==> config.mk <==
export PLATFORM = ihp-sg13g2
export DESIGN_NAME = m_depp_host
export DESIGN_NICKNAME = d
export VERILOG_FILES = /design/src/rtl/m_depp_host.sv
export SDC_FILE = /design/constraint.sdc
export NUM_CORES = 1
export LEC_CHECK = 0
export BUFFER_PORTS_ARGS = -buffer_cell sg13g2_buf_4
export CAP_MARGIN = 20
export CORE_ASPECT_RATIO = 2
export CORE_UTILIZATION = 50
export CTS_CLUSTER_DIAMETER = 30
export DETAILED_ROUTE_END_ITERATION = 12
export PLACE_DENSITY = 0.74
export REMOVE_ABC_BUFFERS = 1
export SETUP_SLACK_MARGIN = 0.2
export SLEW_MARGIN = 20
export SYNTH_ARGS = -nofsm -noshare
export SYNTH_HDL_FRONTEND = slang
export SYNTH_SLANG_ARGS = --single-unit
==> constraint.sdc <==
create_clock -name CLK_I -period 2.25 [get_ports CLK_I]
set_clock_uncertainty 0.1 [all_clocks]
set_input_delay 0.1125 -clock CLK_I [delete_from_list [all_inputs] [get_ports CLK_I]]
set_output_delay 0.1125 -clock CLK_I [all_outputs]
set_load 0.005 [all_outputs]
==> src/rtl/m_depp_host.sv <==
// m_depp_host: host (initiator) end of the Digilent DEPP parallel port,
// presented as a Wishbone classic slave. Each Wishbone access runs one
// DEPP address cycle (ADR_I[0]=0) or data cycle (ADR_I[0]=1) on the pads;
// ADR_I[1]=1 selects the local status register (bit 0 = timeout flag).
//
// Ports:
//   CLK_I, RST_I        clock, synchronous active-high reset
//   STB_I, WE_I, ADR_I  Wishbone request (STB held until ACK_O)
//   DAT_I / DAT_O       write data / read data (valid while ACK_O)
//   ACK_O               single-cycle acknowledge
//   padnADDRSTB/padnDATASTB/padnWRITE   DEPP control pads (active low)
//   padDB_O/padDB_OE/padDB_I            split bidirectional data bus
//   padnWAIT            peripheral handshake, asynchronous
module m_depp_host #(
  parameter int unsigned SETUPCYC = 2,
  parameter int unsigned TMOW     = 10
) (
  input  logic       CLK_I,
  input  logic       RST_I,
  input  logic       STB_I,
  input  logic       WE_I,
  input  logic [1:0] ADR_I,
  input  logic [7:0] DAT_I,
  output logic [7:0] DAT_O,
  output logic       ACK_O,
  output logic       padnADDRSTB,
  output logic       padnDATASTB,
  output logic       padnWRITE,
  output logic [7:0] padDB_O,
  output logic       padDB_OE,
  input  logic [7:0] padDB_I,
  input  logic       padnWAIT
);

  typedef enum logic [2:0] {
    S_IDLE, S_SETUP, S_STROBE, S_RELEASE, S_ACK
  } state_t;

  localparam logic [3:0] SETUP_LAST = 4'(SETUPCYC);

  state_t          state_q, state_d;
  logic [3:0]      setup_cnt_q, setup_cnt_d;
  logic [TMOW-1:0] tmo_cnt_q, tmo_cnt_d, tmo_inc;
  logic            we_q, we_d;
  logic            sel_q, sel_d;
  logic            tmo_q, tmo_d;
  logic            ack_q, ack_d;
  logic [7:0]      dat_o_q, dat_o_d;
  logic            naddr_q, naddr_d;
  logic            ndata_q, ndata_d;
  logic            nwrite_q, nwrite_d;
  logic            oe_q, oe_d;
  logic [7:0]      db_o_q, db_o_d;
  logic            wsync1_q, wsync_q;

  // Pad and ACK flops are loaded from the next-state decision so they change
  // on the same edge as the state register and never glitch.
  always_comb begin
    state_d     = state_q;
    setup_cnt_d = setup_cnt_q;
    tmo_cnt_d   = tmo_cnt_q;
    we_d        = we_q;
    sel_d       = sel_q;
    tmo_d       = tmo_q;
    ack_d       = 1'b0;
    dat_o_d     = dat_o_q;
    naddr_d     = naddr_q;
    ndata_d     = ndata_q;
    nwrite_d    = nwrite_q;
    oe_d        = oe_q;
    db_o_d      = db_o_q;
    // The phase times out on the edge where the counter reaches all-ones.
    tmo_inc     = tmo_cnt_q + 1'b1;

    case (state_q)
      S_IDLE: begin
        if (STB_I) begin
          if (ADR_I[1]) begin
            state_d = S_ACK;
            ack_d   = 1'b1;
            if (WE_I) tmo_d   = 1'b0;
            else      dat_o_d = {7'b0, tmo_q};
          end else begin
            state_d     = S_SETUP;
            we_d        = WE_I;
            sel_d       = ADR_I[0];
            db_o_d      = DAT_I;
            setup_cnt_d = '0;
            nwrite_d    = ~WE_I;
            oe_d        = WE_I;
          end
        end
      end
      S_SETUP: begin
        if (setup_cnt_q == SETUP_LAST) begin
          state_d   = S_STROBE;
          tmo_cnt_d = '0;
          if (sel_q) ndata_d = 1'b0;
          else       naddr_d = 1'b0;
        end else begin
          setup_cnt_d = setup_cnt_q + 4'd1;
        end
      end
      S_STROBE, S_RELEASE: begin
        tmo_cnt_d = tmo_inc;
        if (state_q == S_STROBE && wsync_q) begin
          state_d   = S_RELEASE;
          tmo_cnt_d = '0;
          naddr_d   = 1'b1;
          ndata_d   = 1'b1;
          if (!we_q) dat_o_d = padDB_I;
        end else if (state_q == S_RELEASE && !wsync_q) begin
          state_d  = S_ACK;
          ack_d    = 1'b1;
          nwrite_d = 1'b1;
          oe_d     = 1'b0;
        end else if (&tmo_inc) begin
          state_d  = S_ACK;
          ack_d    = 1'b1;
          tmo_d    = 1'b1;
          naddr_d  = 1'b1;
          ndata_d  = 1'b1;
          nwrite_d = 1'b1;
          oe_d     = 1'b0;
          if (!we_q) dat_o_d = 8'hFF;
        end
      end
      S_ACK: begin
        state_d = S_IDLE;
      end
      default: begin
        state_d = S_IDLE;
      end
    endcase
  end

  always_ff @(posedge CLK_I) begin
    if (RST_I) begin
      state_q     <= S_IDLE;
      setup_cnt_q <= '0;
      tmo_cnt_q   <= '0;
      we_q        <= 1'b0;
      sel_q       <= 1'b0;
      tmo_q       <= 1'b0;
      ack_q       <= 1'b0;
      dat_o_q     <= '0;
      naddr_q     <= 1'b1;
      ndata_q     <= 1'b1;
      nwrite_q    <= 1'b1;
      oe_q        <= 1'b0;
      db_o_q      <= '0;
      wsync1_q    <= 1'b0;
      wsync_q     <= 1'b0;
    end else begin
      state_q     <= state_d;
      setup_cnt_q <= setup_cnt_d;
      tmo_cnt_q   <= tmo_cnt_d;
      we_q        <= we_d;
      sel_q       <= sel_d;
      tmo_q       <= tmo_d;
      ack_q       <= ack_d;
      dat_o_q     <= dat_o_d;
      naddr_q     <= naddr_d;
      ndata_q     <= ndata_d;
      nwrite_q    <= nwrite_d;
      oe_q        <= oe_d;
      db_o_q      <= db_o_d;
      wsync1_q    <= padnWAIT;
      wsync_q     <= wsync1_q;
    end
  end

  assign DAT_O       = dat_o_q;
  assign ACK_O       = ack_q;
  assign padnADDRSTB = naddr_q;
  assign padnDATASTB = ndata_q;
  assign padnWRITE   = nwrite_q;
  assign padDB_O     = db_o_q;
  assign padDB_OE    = oe_q;

endmodule

==> flow_summary_export.csv, run 1 <==
group,metric,value,unit
status,outcome,"finished clean",
worst_setup_path,endpoint,"DAT_O[0]",
timing,worstMarginPinSlew,0.409,ns
drt,ant_nets,0,
place,io_buffers,43,
floorplanning,die_area,16100,µm²
global_routing,grt_max_degree,9,
timing,rsz0062_at_grt,"false",
cells_and_area,n_antenna_cell,0,
place,gp_congestion,0.503,
worst_setup_path,r2r_slack,0.67,ns
worst_setup_path,worstSetupStartpoint,"state_q[1]",
timing,tns,0,ns
logic_synthesis,yosys_warnings,1,
worst_setup_path,r2r_cells,6,
global_routing,track_usage,7.88,%
power,p_leak,179,nW
drt,dr_wl_metal3,2770,µm
power,p_per_area,282,nW/µm²
floorplanning,initial_core_util,51.8,%
global_routing,grt_pass1_vias,2078,
worst_setup_path,critPathLaunchType,"flop",
floorplanning,core_region_area,7900,µm²
timing,timing.hold.ws,0.0388,ns
cells_and_area,fin_util,69.1,%
min_path,min_path_type,"in -> reg",
cells_and_area,fillers,409,
timing,min_period_over_period,70.3,%
power,power,0.00154,W
logic_synthesis,synthCells,260,
floorplanning,die_h,163,µm
logic_synthesis,synth_top_area_share,51.4,%
cts,cts_tree,"built",
worst_setup_path,crit_fanout,8,
logic_synthesis,syn_area_per_cell,15.8,µm²
drt,via_per_inst,5.66,
timing,finalHoldViolations,0,
floorplanning,rows,33,
place,dp_hpwl,6520,µm
logic_synthesis,synthTopCellsByArea,"dfrbpq_1 (51%), a21oi_1 (7.5%), nand2_1 (7.1%), o21ai_1 (4.0%), a221oi_1 (3.9%)",
logic_synthesis,synth_seq_area_share,51.4,%
place,dp_slack,0.699,ns
cts,cts-buffers-inserted,9,
cells_and_area,syn_to_final_growth,33.4,%
worst_setup_path,required,2.26,ns
drt,drt_wl_total,8290,µm
timing,fin_crit,1.58,ns
drt,drtIter0Drc,143,
cts,clk_latency,0.23,ns
timing,clock.fmax,632,MHz
logic_synthesis,synth_top_cell_by_area,"dfrbpq_1",
global_routing,grt_remaining_overflow,0,
timing,setup_viol,0,
cells_and_area,drive_gt1_share,14.9,%
cts,cts_setup_buffers,0,
cts,cts-htree-levels,3,
timing,slew_violations,0,
cts,clockBufferDepth,2,
drt,wl_metal2,4950,µm
floorplanning,nWellTaps,0,
global_routing,antenna_found_initial,0,
logic_synthesis,yosys.cell_types.count,31,
worst_setup_path,r2r_end,"DAT_O[0]",
worst_setup_path,crit_type,"reg -> reg",
worst_setup_path,crit_path_end_kind,"flop",
worst_setup_path,rr_startpoint,"state_q[1]",
logic_synthesis,syn-cell-area,4100,µm²
cells_and_area,nets,397,
cts,cts.clk_slew.worst_paths,0.05,ns
floorplanning,die_x,99.0,µm
drt,dr.max_layer_used,"Metal4",
global_routing,grt_pass1_wl,13600,µm
cells_and_area,regArea,2110,µm²
timing,slew_headroom,83.7,%
drt,avgRoutedWirePerCell,22.0,µm
power,ir_drop,2.56,mV
cts,clock_sinks,43,
cts,root_buffer,"buf_4",
drt,routed-wl-metal4,569,µm
timing,timing.final.ws_setup,0.669,ns
drt,drt_first_pass_iters,4,
cells_and_area,multi_input_area,1780,µm²
drt,route.vias.total,2132,
logic_synthesis,yosys_register_bits,43,
flow_run,maxCapViolCount,0,
floorplanning,ios,44,
drt,drc,0,
timing,drv_fanout,0,
worst_setup_path,crit_arrival,1.60,ns
[worst min-delay path by stage]
stage                      end  cells after the start  slack [ns]  startpoint
floorplan           padDB_O[0]                      1        0.07       RST_I
global placement       wsync_q                      1        0.15    wsync1_q
detailed placement     wsync_q                      1        0.15    wsync1_q
CTS                      tmo_q                      3        0.03        WE_I
global route             tmo_q                      3        0.02        WE_I
finish                   tmo_q                      3        0.04        WE_I
[layout by cell type, fill, tap and decap left out, types with 7 or more instances in the layout]
cell           synthesis  final
buf_1                 10     14
a21oi_1               34     34
a221oi_1              11     11
nor3_1                 7      7
inv_1                 16     21
nor2b_1                9      9
tiehi                  1     43
buf_4                  1     52
nand3_1                7      7
nand2_1               40     40
nor2_1                13     13
o21ai_1               18     18
dlygate4sd3_1          0     18
dfrbpq_1              43     43
[sequential cells by signal, indices dropped and copies added (netlist names)]
register	cells
ACK_O	1
DAT_O	8
padDB_O	8
padDB_OE	1
padnADDRSTB	1
padnDATASTB	1
padnWRITE	1
sel_q	1
setup_cnt_q	4
state_q	3
tmo_cnt_q	10
tmo_q	1
we_q	1
wsync1_q	1
wsync_q	1
[cell type report]
type,count,area share [%]
Timing Repair Buffer,75,18.7
Inverter,16,1.59
Clock buffer,9,2.39
Multi-Input combinational cell,186,32.6
Clock inverter,5,0.498
Sequential cell,43,38.5
Tie cell,43,5.71
[cells in the mapped netlist]
master and count:
and2_1 6, xor2_1 1, nor2_2 1, nand3_1 7, nand2b_1 6, nor3_2 1
inv_1 16, nand2b_2 1, a21oi_1 34, mux2_1 3, tiehi 1, nor4_1 2
nand3b_1 3, buf_2 3, or4_1 1, or3_1 2, a221oi_1 11, nand2_1 40
dfrbpq_1 43, nor2b_1 9, a21o_1 5, nand2_2 1, o21ai_1 18, nand4_1 6
buf_4 1, or2_1 2, nor2_1 13, and4_1 2, buf_1 10, and3_1 4
nor3_1 7
[critical path, stage by stage (launching register included)]
cell and delay (ns):
dfrbpq_1 0.23, buf_1 0.13, buf_1 0.16, nor2b_1 0.20, nand2_2 0.08, o21ai_1 0.33
mux2_1 0.24
[layer usage]
metal   global-route usage, %  up-vias
Metal1                      -     1128
Metal3                   9.34       81
Metal5                      0        -
Metal4                      0        0
Metal2                   23.8      923
[per-stage QoR]
stage | cell area [µm²] | std cells
after detailed placement | 5010 | 345
after floorplan | 4290 | 288
after global routing | 5460 | 377
final | 5460 | 377
after CTS | 5460 | 377
after global placement | 5010 | 345
[power by group]
part           internal, W  switching (W)
logic            0.0000773      0.0000641
clock network     0.000154       0.000176
registers          0.00106      0.0000116
[kinds of logic (layout without fill, tap and decap cells)]
kind of cell	after synthesis	in the layout	share of synthesized area [%]
AO/OA/AOI/OAI	68	68	17.0
XOR/XNOR	1	1	0.354
buffers and inverters	30	105	4.92
flip-flops	43	43	51.4
multiplexers	3	3	1.33
other	1	43	0.177
AND/OR/NAND/NOR	114	114	24.8
[repair_timing]
action	4_1_cts	5_1_grt
hold buffers	18	0
gates resized for setup	0	0
endpoints found under the hold margin	18	0
(Power assumes the default switching activity.)
==> inputs of run 2 (changes only) <==
--- a/config.mk
+++ b/config.mk
@@ -5,6 +5,7 @@
 export SDC_FILE = /design/constraint.sdc
 export NUM_CORES = 1
 export LEC_CHECK = 0
+export ABC_AREA = 1
 export BUFFER_PORTS_ARGS = -buffer_cell sg13g2_buf_4
 export CAP_MARGIN = 20
 export CORE_ASPECT_RATIO = 2
==> constraint.sdc (replaced) <==
create_clock -name CLK_I -period 1.6 [get_ports CLK_I]
set_clock_uncertainty 0.1 [all_clocks]
set_input_delay 0.08 -clock CLK_I [delete_from_list [all_inputs] [get_ports CLK_I]]
set_output_delay 0.08 -clock CLK_I [all_outputs]
set_load 0.005 [all_outputs]
==> run 2 against run 1 <==
The flow now finishes with violations (negative setup slack). Fmax is 3.9% lower. Setup slack worse by 0.71 ns. Wire length is 0.36% lower. Hold slack better by 0.0093 ns. Non-clock buffer count is 22 higher. Clock power is 41% higher. Area after synthesis is 1.8% lower. Sequential cell count stayed put. Die area is 1.3% lower. Design area is 3.9% higher. Total power is 65% higher. Sequential share of layout area is 1.3 points lower. Critical endpoint is now tmo_q. Largest cell class unchanged.
==> flow_summary_export.csv, run 2 <==
group,metric,value,unit
status,outcome,"finished, violations left",
status,violations,"negative setup slack",
logic_synthesis,synthCells,277,
drt,drtIter0Drc,129,
cts,clockBufferDepth,2,
logic_synthesis,netlist_top_cells_count,"dfrbpq_1 (43), inv_1 (40), a21oi_1 (36)",
power,power,0.00254,W
drt,dr_wl_metal3,2700,µm
place,dp_slack,-0.0347,ns
worst_setup_path,critPathLaunchType,"flop",
logic_synthesis,synth_most_common_cell,"dfrbpq_1",
min_path,min_path_type,"in -> reg",
drt,ant_nets,0,
logic_synthesis,yosys_warnings,1,
power,p_per_area,448,nW/µm²
cells_and_area,layout_commonest_cell,"buf_4",
timing,drv_fanout,0,
timing,slew_headroom,89.8,%
cells_and_area,drive_gt1_share,22.6,%
cells_and_area,final_cell_mix,"buf_4 (53), inv_1 (44), tiehi (43), dfrbpq_1 (39), buf_1 (33)",
logic_synthesis,synth_compound_area_share,14.0,%
global_routing,grt_max_degree,9,
drt,avgRoutedWirePerCell,19.6,µm
place,io_buffers,43,
place,placed_cell_area,5080,µm²
drt,via_per_inst,5.20,
logic_synthesis,yosys_register_bits,43,
cells_and_area,fillers,402,
cts,clock_sinks,43,
logic_synthesis,synth_top_area_share,52.3,%
cells_and_area,top_register,"tmo_cnt_q",
timing,timing.final.ws_setup,-0.0449,ns
logic_synthesis,synth_top_cell_by_area,"dfrbpq_1",
flow_run,maxCapViolCount,0,
timing,setup_viol,3,
logic_synthesis,synth-simple-area-share,25.7,%
worst_setup_path,crit_type,"reg -> reg",
cells_and_area,syn_to_final_growth,41.1,%
floorplanning,initial_core_util,51.3,%
floorplanning,core_region_area,7840,µm²
cells_and_area,final_area,5680,µm²
timing,slew_violations,0,
cts,cts.clk_slew.worst_paths,0.05,ns
place,dp_hpwl,6260,µm
logic_synthesis,syn_area_per_cell,14.5,µm²
floorplanning,nWellTaps,0,
floorplanning,die_h,162,µm
worst_setup_path,crit_arrival,1.65,ns
power,ir_drop,6.21,mV
cts,cts-buffers-inserted,9,
global_routing,antenna_found_initial,0,
logic_synthesis,yosys.cell_types.count,23,
logic_synthesis,syn-cell-area,4020,µm²
logic_synthesis,synthTopCellsByArea,"dfrbpq_1 (52%), a21oi_1 (8.1%), nand2_1 (6.0%), inv_1 (5.4%), nand3_1 (5.0%)",
worst_setup_path,crit_fanout,3,
logic_synthesis,synthFlopType,"dfrbpq_1",
power,p_leak,165,nW
cts,root_buffer,"buf_4",
timing,min_period_over_period,103,%
global_routing,grt_pass1_vias,2093,
cells_and_area,nets,441,
cts,clk_latency,0.23,ns
drt,wl_metal2,5140,µm
global_routing,grt_pass1_wl,12900,µm
timing,fin_crit,1.64,ns
floorplanning,ios,44,
floorplanning,rows,33,
global_routing,grt_remaining_overflow,0,
worst_setup_path,required,1.61,ns
drt,drt_wl_total,8260,µm
timing,worstMarginPinSlew,0.255,ns
timing,clock.fmax,608,MHz
cts,cts_tree,"built",
floorplanning,die_x,98.4,µm
cts,cts-htree-levels,3,
worst_setup_path,crit_path_end_kind,"flop",
logic_synthesis,synthMuxAreaShare,0,%
place,gp_congestion,0.492,
drt,route.vias.total,2190,
drt,routed-wl-metal4,419,µm
timing,rsz0062_at_grt,"true",
logic_synthesis,synth_comb_area_leader,"simple AND/OR/NAND/NOR gates",
logic_synthesis,synth_seq_area_share,52.3,%
timing,finalHoldViolations,0,
drt,drc,0,
drt,drt_first_pass_iters,4,
cells_and_area,largest_register_ffs,10,
floorplanning,die_area,15900,µm²
logic_synthesis,synthXorXnorAreaFrac,0.721,%
cells_and_area,n_antenna_cell,0,
global_routing,track_usage,7.64,%
run 2: cell count changes after synthesis, sizes merged, moves of 5 or more:
cell,delta
a221oi,-11
and2,-6
buf,-5
inv,+24
nand3,+15
nand4,-5
nor2,+8
run 2: per-layer routing:
layer	part of all wire [%]	up-vias	track usage, %
Metal5	0.048	-	0
Metal2	62	934	22.9
Metal1	-	1183	-
Metal4	5.1	2	0.425
Metal3	33	71	8.92
run 2: power by group:
| part | switching (W) | internal (W) |
|---|---|---|
| combinational | 0.000217 | 0.000251 |
| clock | 0.000248 | 0.000216 |
| sequential | 0.0000377 | 0.00157 |
| total | 0.000504 | 0.00204 |
run 2: timing repair:
item,4_1_cts,5_1_grt
gates resized for setup,12,18
setup buffers,12,8
hold buffers,11,0
setup endpoints to repair,24,29
pin swaps,5,10
endpoints found under the hold margin,12,0
run 2: cell families after synthesis:
| logic type | after synthesis |
|---|---|
| XOR/XNOR | 2 |
| buffers and inverters | 49 |
| AO/OA/AOI/OAI | 61 |
| AND/OR/NAND/NOR | 121 |
| flip-flops | 43 |
| other | 1 |
run 2: stage by stage:
stage	setup TNS, ns	util, %	hold slack, ns	instances
floorplan	-1.59	-	0.0327	310
global placement	0	64.7	0.135	376
detailed placement	-0.186	64.7	0.134	376
CTS	0	70.7	0.0286	413
global route	-1.45	72.4	0.0393	421
finish	-0.0597	72.4	0.0480	421
run 2: layout make-up:
cell class / instances / area [µm²] / share of cell area, %
clock buffers: 9 / 131 / 2.30
clock inverters: 5 / 27.2 / 0.479
inverters: 40 / 220 / 3.87
multi-input cells: 184 / 1720 / 30.3
flip-flops and latches: 43 / 2110 / 37.2
tie cells: 43 / 312 / 5.50
repair buffers: 97 / 1150 / 20.3
run 2: final timing paths:
check | from | endpoint | slack, ns | depth (start not counted)
setup / recovery | tmo_cnt_q[2] | tmo_q | -0.04 | 14
hold reg to reg | wsync1_q | wsync_q | 0.17 | 1
setup reg to reg | tmo_cnt_q[2] | tmo_q | -0.04 | 14
hold / removal | padDB_I[4] | DAT_O[4] | 0.05 | 5
run 2: worst max-delay path, stage by stage (launching register included):
cell and delay [ns]:
dfrbpq_2 0.20, nand2_2 0.07, nor2_2 0.09, nand3_1 0.14
buf_2 0.12, nor3_2 0.09, nand3_1 0.11, nand2_2 0.07
nand3_1 0.10, buf_1 0.10, buf_1 0.07, buf_1 0.06
buf_1 0.06, nand2b_1 0.08, a21oi_1 0.07
